### src/rtl/pcpi_result_nibble_tx.sv
// Returns a captured 32-bit PCPI result to the host as eight nibbles (LSB first)
// over a four-phase valid/ack link. Optional odd parity output: define PCPI_TX_PARITY_EN.
module pcpi_result_nibble_tx #(
   parameter int SYNC_STAGES = 2
) (
   input  logic        clk,
   input  logic        rst,
   input  logic        res_valid,
   input  logic [31:0] res_data,
   input  logic        host_ack,
   input  logic        ovr_clr,
   output logic [3:0]  nib_out,
   output logic        nib_valid,
   output logic [2:0]  nib_idx,
   output logic        nib_last,
   output logic        nib_par,
   output logic        busy,
   output logic        overrun
);

   typedef enum logic [1:0] {
      IDLE    = 2'd0,
      PRESENT = 2'd1,
      ACKED   = 2'd2
   } state_t;

   state_t                 state_q, state_d;
   logic [31:0]            shift_q, shift_d;
   logic [2:0]             idx_q, idx_d;
   logic [3:0]             nib_out_q, nib_out_d;
   logic                   overrun_q, overrun_d;
   logic [SYNC_STAGES-1:0] sync_q, sync_d;
   logic                   ack_s;

   // host_ack is an asynchronous pad; only the last synchronizer stage is used.
   assign sync_d = {sync_q[SYNC_STAGES-2:0], host_ack};
   assign ack_s  = sync_q[SYNC_STAGES-1];

   always_comb begin
      state_d   = state_q;
      shift_d   = shift_q;
      idx_d     = idx_q;
      nib_out_d = nib_out_q;
      overrun_d = overrun_q;
      if (ovr_clr) begin
         overrun_d = 1'b0;
      end
      unique case (state_q)
         IDLE: begin
            if (res_valid) begin
               shift_d   = res_data;
               idx_d     = 3'd0;
               nib_out_d = res_data[3:0];
               state_d   = PRESENT;
            end
         end
         PRESENT: begin
            if (ack_s) begin
               state_d = ACKED;
            end
         end
         ACKED: begin
            if (!ack_s) begin
               if (idx_q == 3'd7) begin
                  shift_d   = 32'd0;
                  idx_d     = 3'd0;
                  nib_out_d = 4'd0;
                  state_d   = IDLE;
               end else begin
                  shift_d   = {4'd0, shift_q[31:4]};
                  idx_d     = idx_q + 3'd1;
                  nib_out_d = shift_q[7:4];
                  state_d   = PRESENT;
               end
            end
         end
         default: begin
            state_d = IDLE;
         end
      endcase
      // A word arriving while not IDLE (including the final ACKED cycle) is dropped.
      if (res_valid && (state_q != IDLE)) begin
         overrun_d = 1'b1;
      end
   end

   always_ff @(posedge clk or posedge rst) begin
      if (rst) begin
         state_q   <= IDLE;
         shift_q   <= 32'd0;
         idx_q     <= 3'd0;
         nib_out_q <= 4'd0;
         overrun_q <= 1'b0;
         sync_q    <= '0;
      end else begin
         state_q   <= state_d;
         shift_q   <= shift_d;
         idx_q     <= idx_d;
         nib_out_q <= nib_out_d;
         overrun_q <= overrun_d;
         sync_q    <= sync_d;
      end
   end

`ifdef PCPI_TX_PARITY_EN
   logic nib_par_q, nib_par_d;

   // Registered alongside nib_out so both change on the same edge.
   assign nib_par_d = ~^nib_out_d;

   always_ff @(posedge clk or posedge rst) begin
      if (rst) begin
         nib_par_q <= 1'b0;
      end else begin
         nib_par_q <= nib_par_d;
      end
   end

   assign nib_par = nib_par_q;
`else
   assign nib_par = 1'b0;
`endif

   assign nib_out   = nib_out_q;
   assign nib_idx   = idx_q;
   assign nib_valid = (state_q == PRESENT);
   assign busy      = (state_q != IDLE);
   assign nib_last  = (state_q != IDLE) && (idx_q == 3'd7);
   assign overrun   = overrun_q;

endmodule

### config.mk
export PLATFORM = asap7
export DESIGN_NAME = pcpi_result_nibble_tx
export DESIGN_NICKNAME = d
export VERILOG_FILES = /design/src/rtl/pcpi_result_nibble_tx.sv
export SDC_FILE = /design/constraint.sdc
export NUM_CORES = 1
export LEC_CHECK = 0
export ABC_CLOCK_PERIOD_IN_PS = 490
export BUFFER_PORTS_ARGS = -buffer_cell BUFx2_ASAP7_75t_R
export CAP_MARGIN = 10
export CORE_AREA = 1.5 1.5 9.2 9.4
export CORNER = TC
export DETAILED_ROUTE_END_ITERATION = 8
export DIE_AREA = 0 0 10.7 10.9
export PLACE_DENSITY = 0.85
export SLEW_MARGIN = 20
export SYNTH_ARGS = -nofsm -noshare
export SYNTH_HDL_FRONTEND = slang
export SYNTH_SLANG_ARGS = --single-unit
### constraint.sdc
# times in ps, capacitances in fF
create_clock -name clk -period 490 [get_ports clk]
set_clock_uncertainty 15 [all_clocks]
set_input_delay 49 -clock clk [delete_from_list [all_inputs] [get_ports clk]]
set_output_delay 49 -clock clk [all_outputs]
set_load 0.5 [all_outputs]
After elaboration in Yosys (flattened, before gate mapping)
Cells that the tools add are included.

Bits in registers: 44.

$add $sub $neg: 1. Equal/unequal tests: 6. Multiplexer cells: 19. Reductions and logical operators: 8.

Operators with widths (count): $mux 32 (2); $pmux 32 s2 (1); $mux 28 (1); $mux 4 (3); $mux 3 (3); $pmux 4 s2 (1); $mux 2 (3); $pmux 2 s3 (1); $pmux 3 s2 (1); $reduce_and 3->1 (2); $reduce_bool 2->1 (3); $ne 2x2->1 const B (2); $add 3x1->3 const B (1); $eq 3x3->1 const B (1); $mux 1 (3); $eq 2x1->1 const B (1); $eq 2x2->1 const B (1); $logic_and 1x1->1 (2); $logic_not 2->1 (1); $ne 2x1->1 const B (1).

Longest topological paths before layout
Gate-level depths: netlist (run 1).

Word-level depth: 4. Gate-level depth with buffers: 6.

Worst setup path after synthesis (run 1)
OpenSTA, ideal clock, no wires.

Path kind: register -> register. Start: register state_q[1]. End: register shift_q[4]. Library setup time: 28.6 ps. Arrival: 208.8 ps. Data required time: 446.4 ps. Path slack: 237.7 ps. Stages on the path, launching flop included: 7. Clock period less this slack: 252.3 ps. Cells stage by stage: DFFASRHQNx1 -> BUFx6f -> AND2x4 -> AO21x2 -> BUFx6f -> OA211x2 -> AOI22x1.

Longest elaborated chain between the ends: 3. Elaborated cells on any way between the ends: 7.

Ends and longest elaborated chain: start, declared (line 27) `state_t state_q, state_d;`; start signal, assigned (line 96) `state_q <= state_d;`; $eq 2x2->1 / $logic_not 2->1 (equally long branches) (line 48) `unique case (state_q)`; $ne 2x2->1 (no line) / $reduce_bool 2->1 (equally long branches); $reduce_and 3->1 (no line); end signal, assigned (line 97) `shift_q <= shift_d;`; end, declared (line 28) `logic [31:0] shift_q, shift_d;`.

Parallel ways exist; a longest one is shown, timed or not. A chain may end at the register's enable or synchronous reset.

Final worst setup path (run 1)
Start: register state_q[1]. End: register shift_q[28].

The elaborated chain is that of the path after synthesis.

==> results of run 1 <==
==> cells by family (layout without fill, tap and decap cells) <==
group	after synthesis	in the layout	synth area share [%]
buffers and inverters	69	113	12.7
AOI/OAI and AO/OA	70	70	27.9
and+or+nand+nor	43	43	12.4
other	2	41	0.270
DFF	40	40	46.7
==> synthesized netlist by cell type <==
cell type,number
INVx1,47
DFFASRHQNx1,40
AOI22x1,28
OA211x2,28
OR2x2,28
BUFx2,15
BUFx6f,5
AND2x2,4
AND3x1,4
AO22x1,3
OA21x2,3
AO22x2,2
AOI21x1,2
BUFx4f,2
NAND2x1,2
OAI22x1,2
AND2x4,1
AO21x1,1
AO21x2,1
NAND2x2,1
NAND3x1,1
NOR3x1,1
OR3x1,1
TIEHIx1,1
TIELOx1,1
==> cell type report <==
class	instances	area, um^2	area share, %
clock buffer	7	0.612	1.58
clock inverter	1	0.0875	0.226
inverter	47	2.06	5.31
multi-input combinational	113	13.1	33.8
sequential	40	15.2	39.2
tap	56	1.63	4.22
tie	41	1.79	4.63
timing repair buffer	58	4.27	11.0
==> state kept, by name, summed over array words and instances, names as in the netlist <==
register	flops
sync_q	2
overrun	1
nib_idx	3
shift_q	32
state_q	2
==> timing repair <==
item | 4_1_cts | 5_1_grt
endpoints found under the hold margin | 6 | 1
setup buffers | 0 | 0
hold buffers | 7 | 1
gates resized for setup | 0 | 0
setup endpoints to repair | 0 | 0
==> worst min-delay path, cell delays in order <==
cell   delay [ps]
BUFx2          15
BUFx2          17
BUFx2          18
==> where the power goes <==
group	leakage (nW)	internal, mW	switching [mW]	total, mW
Combinational	17.7	0.101	0.106	0.207
Sequential	7.22	0.162	0.0346	0.197
Clock	0.750	0.0202	0.0319	0.0521
Total	25.7	0.283	0.173	0.456
==> path summary, 6_finish.rpt <==
| check | from | end | depth (start not counted) |
|---|---|---|---|
| max | state_q[1] | shift_q[28] | 4 |
| min | host_ack | sync_q[0] | 3 |
| max reg2reg | state_q[1] | shift_q[28] | 4 |
| min reg2reg | sync_q[0] | sync_q[1] | 1 |
| max in group asynchronous | rst | shift_q[19] | 3 |
| min in group asynchronous | rst | shift_q[6] | 2 |
==> metal layers <==
layer  vias to the layer above  global-route usage (%)  share of wire (%)
M5                           0                    2.41                4.9
M1                         863                       -                  -
M4                          32                    2.82                 11
M3                         149                    12.7                 50
M6                           0                       0                  0
M7                           -                       0                  0
M2                        1235                    14.1                 33
==> through the flow <==
stage | setup WS [ps] | util, % | std cells | hold WS, ps | cell area (um^2)
final | 111 | 66.8 | 363 | 8.04 | 38.7
after global routing | 96.5 | 66.8 | 363 | 4.13 | 38.7
after CTS | 112 | 66.6 | 362 | 0.827 | 38.6
after detailed placement | 116 | 64.5 | 347 | 33.9 | 37.4
after global placement | 129 | 64.5 | 347 | 32.0 | 37.4
after floorplan | 238 | - | 263 | 23.6 | 34.1
==> metrics, run 1 <==
GRT Util Overall 6.55%; post-route ant nets 0; Max-Cap Viols 0; Clock Sinks 40; clk slew on worst S/H paths 37 ps; worst reg-to-reg setup slack 111 ps; Syn Area/Cell between 0.1 and 0.15 um^2; port bufs 47; RSZ-0062 raised after global routing no; Final Max Slew Viols 0; most common cell after layout, fill and taps aside BUFx2; Avg Vias per Cell around 6.3; Leakage 25.7 nW; Hold Fails Final Rpt 0; most frequent cells in the layout BUFx2, INVx1, DFFASRHQNx1, TIEHIx1; Ports 49; initial drt markers 96; Yosys top cell area share roughly 47%; register area share after synthesis 46.7%; Critical Path Fanout Max 32; DRT Pass-1 Iters 4; WL M4 69 um; top cells by area, synth DFFASRHQNx1, AOI22x1, OA211x2; crit path time final 379 ps; first-pass GRT wire length 996 um; WP buf/inv 0; CTS tree built; VDD IR-drop max 2.98 mV; layout cell share with drive strength beyond 1 43.6%; Core Footprint 58.0 um^2; CP Cell Sequence AND2x4 > AO21x2 > NAND2x2 > AO22x1; Synth Instances 224; setup TNS 0 ps; ant diodes 0; die footprint 117 um^2; total power approximately 460 uW; Yosys top cell by area DFFASRHQNx1; Final Setup Violations 0; global route overflow 0; Worst setup EP type register; Synth Warn # 1; upper clock frequency limit roughly 2600 MHz; site row count 28; Routed M2 length roughly 200 um; Placer Congestion 0.513; Final period util 77.4%; initial core utilization between 50% and 60%; CP delay by family, top simple AND/OR/NAND/NOR gates; worst-margin pin slew between 200 and 250 ps; die height around 11 um; Vias 2279; Die W ~11 um; Final Net Count approximately 340; Yosys reg bits 40; number of buffers created by CTS 5; max incr delay on CP 109 ps; area growth from synthesis to layout 19.3%; CP Class reg2reg; Req. time, crit path between 500 and 600 ps; Mapped Area roughly 32 um^2; final wirelength 610 um; Pwr per Cell Area 11800 mW/mm^2; Min-Delay Path Class in2reg; slowest CP cell NAND2x2; Distinct cells, synth 25; slew margin rel. 36.9%; hpwl dp 436 um; M3 routed WL 306 um; clock latency on the worst-skew pair 55 ps; wire per inst roughly 1.7 um; clk buf depth 2; crit start category register; # fillers 333; outcome finished, final reports clean; DRC violations left 0; Root Driver BUFx2; pin count of the biggest net entering global routing 39; # H-tree levels 2; vias in the first global route 2093; Critical Path AT around 400 ps
(Power assumes the default switching activity.)
==> inputs of run 2 (changes only) <==
==> config.mk (replaced) <==
export PLATFORM = asap7
export DESIGN_NAME = pcpi_result_nibble_tx
export DESIGN_NICKNAME = d
export VERILOG_FILES = /design/src/rtl/pcpi_result_nibble_tx.sv
export SDC_FILE = /design/constraint.sdc
export NUM_CORES = 1
export LEC_CHECK = 0
export ABC_AREA = 1
export ABC_CLOCK_PERIOD_IN_PS = 373
export BUFFER_PORTS_ARGS = -buffer_cell BUFx2_ASAP7_75t_R
export CAP_MARGIN = 10
export CORE_AREA = 1.5 1.5 10.4 10.6
export CORNER = TC
export DETAILED_ROUTE_END_ITERATION = 8
export DIE_AREA = 0 0 11.9 12.1
export PLACE_DENSITY = 0.83
export SLEW_MARGIN = 20
export SYNTH_ARGS = -nofsm -noshare
export SYNTH_HDL_FRONTEND = slang
export SYNTH_SLANG_ARGS = --single-unit
==> constraint.sdc (replaced) <==
# times in ps, capacitances in fF
create_clock -name clk -period 373 [get_ports clk]
set_clock_uncertainty 15 [all_clocks]
set_input_delay 37.3 -clock clk [delete_from_list [all_inputs] [get_ports clk]]
set_output_delay 37.3 -clock clk [all_outputs]
set_load 0.5 [all_outputs]
==> run 2 against run 1 <==
Compared with the run above:
- via count grew 32%
- routed wire length grew 28%
- non-clock buffer count grew 42
- highest routed layer unchanged
- register-to-register slack lost 56 ps
- synthesized cell count grew 42%
- largest power group unchanged
- sequential share of layout area shrank 9.7 points
- count of clock-buffer cells in the layout is the same
- synthesized area grew 35%
- final cell count grew 37%
- setup slack lost 60 ps
==> metrics, run 2 <==
Root Driver BUFx2; DRC violations left 0 (unchanged); clk buf depth 2 (unchanged); Critical Path Fanout Max 33 (+3.1%); Min-Delay Path Class in2async; hpwl dp 545 um (+25%); Final period util a little under nine tenths; worst reg-to-reg setup slack 55 ps (-56 ps); crit start category register; Clock Sinks 40 (unchanged); largest family of logic cells by synthesized area compound AO/OA/AOI/OAI gates; Worst setup EP type output pin; Main synth FF type DFFASRHQNx1; Placer Congestion 0.513 (+0.12%); post-CTS resize count 0 (unchanged); Distinct cells, synth 26 (+4.0%); register area share after synthesis 34.7% (-12 points); asr flop ratio synth 100% (unchanged); Synth Warn # 1 (unchanged); Hold Fails Final Rpt 0 (unchanged); Finished Layout Cells 498 (+37%); top cells by area, synth DFFASRHQNx1, AOI21x1, NAND2x1; Pwr per Cell Area 14300 mW/mm^2 (+21%); Routed M2 length 260 um (+27%); worst-margin pin slew 179 ps (-22.4 ps); Yosys reg bits 40 (unchanged); Post-Place Cells 450 (+30%); vias in the first global route 3001 (+43%); CP Class reg2out; adder-cell share of the synthesized area 0% (unchanged); # H-tree levels 2 (unchanged); Mapped Area 43.6 um^2 (+35%); pin count of the biggest net entering global routing 41 (+5.1%); Syn Area/Cell 0.138 um^2 (-4.9%); outcome finished, final reports clean; global route overflow 0 (unchanged); Die W 11.9 um (+11%); port bufs 47 (unchanged); Final Max Slew Viols 0 (unchanged); Yosys top cell by area DFFASRHQNx1; crit path time final 322 ps; post-CTS setup buffer count 0 (unchanged); Largest register FFs 32 (unchanged); cts hold-fix bufs 41 (+34); first-pass GRT wire length 1350 um (+35%); setup TNS 0 ps (unchanged); Final Setup Violations 0 (unchanged); initial drt markers 72 (-25%); WL M4 60 um (-13%); wire per inst 1.56 um (-7.0%); number of buffers created by CTS 5 (unchanged); area growth from synthesis to layout 17.7%; CP Launch Point state_q[1]; FF-to-FF End shift_q[9]; slew margin rel. 43.9% (+7.0 points); Leakage 34.2 nW (+33%); complex-gate fraction of the synthesized area 33.6% (+5.7 points); Req. time, crit path 321 ps (-191 ps); Vias 3007 (+32%); upper clock frequency limit 3110 MHz; CTS tree built; Hold Worst Slack 5.96 ps (-2.08 ps); xor and xnor area share after synthesis 0.368% (+0.37 points); Core Footprint 78.9 um^2 (+36%); most common cell after layout, fill and taps aside AOI21x1; RSZ-0062 raised after global routing no; Post-synth top cells AOI21x1, INVx1, DFFASRHQNx1, NAND2x1, AND2x2; ant diodes 0 (unchanged); most frequent cell after synthesis AOI21x1; simple-gate area share of the yosys netlist 16.7% (+4.3 points); Max-Cap Viols 0 (unchanged); largest register by flop count shift_q; CP endpoint nib_last; clk slew on worst S/H paths 37 ps (about the same); layout cell share with drive strength beyond 1 34.0% (-9.6 points); Yosys top cell area share 34.7% (-12 points); post-route ant nets 0 (unchanged); Synth Instances 317 (+42%); Ports 49 (unchanged); Avg Vias per Cell 6.04 (-3.8%); final wirelength 778 um (+28%); M3 routed WL 421 um (+38%); Critical Path AT 270 ps (-131 ps); Final Net Count 469 (+37%); GRT Util Overall 6.99% (+0.44 points); reg2reg path depth 3 (-1); clock latency on the worst-skew pair 53 ps (about the same); initial core utilization 55.3% (-0.66 points); total power 732 uW (+61%); VDD IR-drop max 4.15 mV (+40%); most frequent cells in the layout AOI21x1, BUFx2, INVx1; worst setup margin 51.1 ps (-59.8 ps); die footprint 144 um^2 (+23%); site row count 33 (+18%); DRT Pass-1 Iters 2 (-2); Setup WS pre-CTS 60.9 ps (-55.0 ps); die height 12.1 um (+11%); Worst R2R Start state_q[0]
[run 2: changes by cell type after synthesis, moves of 3 or more]
cell     before  now
OA211x2      28    0
AND3x1        4    1
AOI21x1       2  115
OR2x2        28    0
BUFx12f       0    7
NOR2x1        0    3
AOI22x1      28    0
AND2x2        4   29
NAND2x1       2   33
NAND3x2       0    3
OAI21x1       0    3
INVx1        47   42
[run 2: report_power, final]
part	leakage [nW]	switching [mW]	internal, mW
sequential	7.29	0.0516	0.210
combinational	26.2	0.244	0.158
clock	0.716	0.0405	0.0275
total	34.2	0.336	0.396
[run 2: layout make-up]
type                            instances  area (um^2)
Fill cell                             422         27.5
Multi-Input combinational cell        199         22.1
Sequential cell                        40         15.2
Timing Repair Buffer                  100         7.64
Inverter                               45         2.10
Tap cell                               66         1.92
Tie cell                               41         1.79
Clock buffer                            7        0.642
[run 2: through the flow]
stage | utilization [%] | area, um^2
6_report | 65.1 | 51.4
5_1_grt | 65.1 | 51.4
4_1_cts | 65.1 | 51.4
3_5_place_dp | 60.5 | 47.7
3_3_place_gp | 60.5 | 47.7
2_1_floorplan | - | 45.3
[run 2: cell families after synthesis]
logic type,after synthesis
other,2
xor gates and xnor gates,1
and+or+nand+nor,73
buffers and inverters,76
DFF,40
AOI/OAI and AO/OA,125
[run 2: worst min-delay path by stage]
| stage | start | end | slack, ps | cells past startpoint |
|---|---|---|---|---|
| CTS | res_valid | overrun | 5 | 3 |
| detailed placement | host_ack | sync_q[0] | 28 | 1 |
| global placement | host_ack | sync_q[0] | 28 | 1 |
| finish | rst | overrun | 6 | 3 |
| global route | res_valid | overrun | 4 | 3 |
| floorplan | host_ack | sync_q[0] | 12 | 0 |
[run 2: routing by layer]
layer | part of all wire [%] | global-route usage, %
M4 | 7.7 | 2.21
M5 | 4.5 | 2.31
M7 | 0 | 0
M3 | 54 | 15.3
M6 | 0 | 0
M2 | 33 | 14.0
[run 2: critical path: stages (launching register included)]
cell and delay [ps]:
DFFASRHQNx1 77, BUFx3 53, NAND2x1 34, AND3x1 30, BUFx2 19
==> inputs of run 3 (changes only) <==
--- a/config.mk
+++ b/config.mk
@@ -9,11 +9,11 @@
 export ABC_CLOCK_PERIOD_IN_PS = 373
 export BUFFER_PORTS_ARGS = -buffer_cell BUFx2_ASAP7_75t_R
 export CAP_MARGIN = 10
-export CORE_AREA = 1.5 1.5 10.4 10.6
+export CORE_AREA = 1.5 1.5 11 11.2
 export CORNER = TC
 export DETAILED_ROUTE_END_ITERATION = 8
-export DIE_AREA = 0 0 11.9 12.1
-export PLACE_DENSITY = 0.83
+export DIE_AREA = 0 0 12.5 12.7
+export PLACE_DENSITY = 0.75
 export SLEW_MARGIN = 20
 export SYNTH_ARGS = -nofsm -noshare
 export SYNTH_HDL_FRONTEND = slang
==> run 3 against run 2 <==
Compared with the run above:
- cell area rose by 0.88%
- utilization fell by 7.1 points
- critical path depth did not move
- critical path type unchanged
==> metrics, run 3 (synthesis gave the netlist of run 2 again) <==
Worst setup EP type output pin; largest register by flop count shift_q; CP Class reg2out; final wirelength 783 um (+0.64%); Hold Worst Slack 0.457 ps (-5.51 ps); reg2reg path depth 5 (+2); global route overflow 0 (unchanged); die footprint 159 um^2 (+10%); crit start category register; DRT Pass-1 Iters 2 (unchanged); Finished Layout Cells 508 (+2.0%); Post-Place Cells 458 (+1.8%); vias in the first global route 3103 (+3.4%); Largest register FFs 32 (unchanged); Psw 341 uW (+1.4%); first-pass GRT wire length 1360 um (+0.96%); number of buffers created by CTS 5 (unchanged); layout cell share with drive strength beyond 1 34.9% (+0.90 points); GRT Util Overall 6.43% (-0.56 points); worst reg-to-reg setup slack 81 ps (+26 ps); Critical Path AT 281 ps (+12 ps); DRC violations left 0 (unchanged); Min-Delay Path Class in2async; Req. time, crit path 321 ps (about the same); Max-Cap Viols 0 (unchanged); clk slew on worst S/H paths 42 ps (+5 ps); Routed M2 length 273 um (+5.0%); RSZ-0062 raised after global routing no; Core Footprint 89.3 um^2 (+13%); Worst R2R Start state_q[1]; clock latency on the worst-skew pair 56 ps (+3 ps); Critical Path Fanout Max 22 (-33%); Avg Vias per Cell 5.98 (-0.99%); total power 738 uW (+0.83%); Final Max Slew Viols 0 (unchanged); outcome finished, final reports clean; M3 routed WL 414 um (-1.7%); Ports 49 (unchanged); post-route ant nets 0 (unchanged); Clock Sinks 40 (unchanged); crit path time final 334 ps (+11.6 ps); Vias 3037 (+1.0%); Final Setup Violations 0 (unchanged); worst-margin pin slew 128 ps (-51.3 ps); FF-to-FF End shift_q[21]; combinational share of power 54.4% (-0.5 points); sequential power share 35.8% (about the same); Die W 12.5 um (+5.0%); Finished Core Util 58.0% (-7.1 points); hpwl dp 575 um (+5.6%); most frequent cells in the layout AOI21x1, BUFx2, INVx1; ant diodes 0 (unchanged); Final Net Count 474 (+1.1%); VDD IR-drop max 4.03 mV (-2.9%); Clk pwr share 9.8% (+0.5 points); post-CTS resize count 0 (unchanged); die height 12.7 um (+5.0%); WL M4 64 um (+6.7%); Placer Congestion 0.522 (+1.6%); clk buf depth 2 (unchanged); setup TNS 0 ps (unchanged); initial drt markers 104 (+44%); most common cell after layout, fill and taps aside AOI21x1; # fillers 488 (+16%); initial core utilization 48.9% (-6.4 points); CTS tree built; site row count 35 (+6.1%); port bufs 47 (unchanged); DR top layer M5; Final period util 89.4% (+3.1 points); cell-internal power 398 uW (+0.34%); Leakage 34.5 nW (+0.90%); upper clock frequency limit 3000 MHz (-3.5%); Pwr per Cell Area 14200 mW/mm^2 (about the same); Hold Fails Final Rpt 0 (unchanged); Switching Fraction 46.1% (+0.26 points); slew margin rel. 59.9% (+16 points); Root Driver BUFx2; wire per inst 1.54 um (-1.3%); area growth from synthesis to layout 18.8%; # H-tree levels 2 (unchanged); pin count of the biggest net entering global routing 41 (unchanged)
==> run 3: cell count changes in the layout (fill, tap and decap cells not counted), sizes merged <==
cell,before,now
BUF,107,111
INV,45,47
==> run 3: final cells by class <==
cell class / instances / area (um^2) / share of cell area [%]
clock buffers: 6 / 0.569 / 1.10
flip-flops and latches: 40 / 15.2 / 29.3
clock inverters: 2 / 0.160 / 0.309
tie cells: 41 / 1.79 / 3.46
repair buffers: 105 / 7.89 / 15.2
multi-input cells: 199 / 22.1 / 42.7
inverters: 45 / 2.10 / 4.05
well taps: 70 / 2.04 / 3.94
==> run 3: critical path: stages, from the launching register on <==
cell and delay, ps:
DFFASRHQNx1 98, BUFx3 51, NAND2x1 27, AND3x1 30, BUFx2 19
==> run 3: worst max path at each step <==
stage | from | endpoint | slack [ps]
5_1_grt | state_q[1] | nib_last | 24
3_5_place_dp | state_q[1] | shift_q[19] | 85
6_report | state_q[1] | nib_last | 39
3_3_place_gp | state_q[1] | shift_q[11] | 92
2_1_floorplan | state_q[0] | shift_q[18] | 145
4_1_cts | state_q[1] | nib_last | 36
==> run 3: routing by layer <==
metal	up-vias	global-route usage, %
M1	1205	-
M2	1665	13.6
M3	138	13.7
M6	0	0
M4	29	1.92
M7	-	0
M5	0	1.91
==> run 3: repair_timing <==
action,4_1_cts,5_1_grt
setup buffers,0,0
hold endpoints to repair,34,0
hold buffers,42,0
==> run 3: power groups by stage <==
stage                     clock network, mW  logic (mW)  registers [mW]
final                                0.0723       0.402           0.264
after global routing                 0.0767       0.429           0.269
after CTS                            0.0733       0.406           0.265
after detailed placement                  0       0.397           0.270
after global placement                    0       0.391           0.268
after floorplan                           0       0.408           0.255
==> run 3: per-stage QoR <==
step,setup WS [ps],area (um^2)
2_1_floorplan,145,45.3
3_3_place_gp,91.5,48.0
3_5_place_dp,85.3,48.0
4_1_cts,36.0,51.8
5_1_grt,24.4,51.8
6_report,39.5,51.8
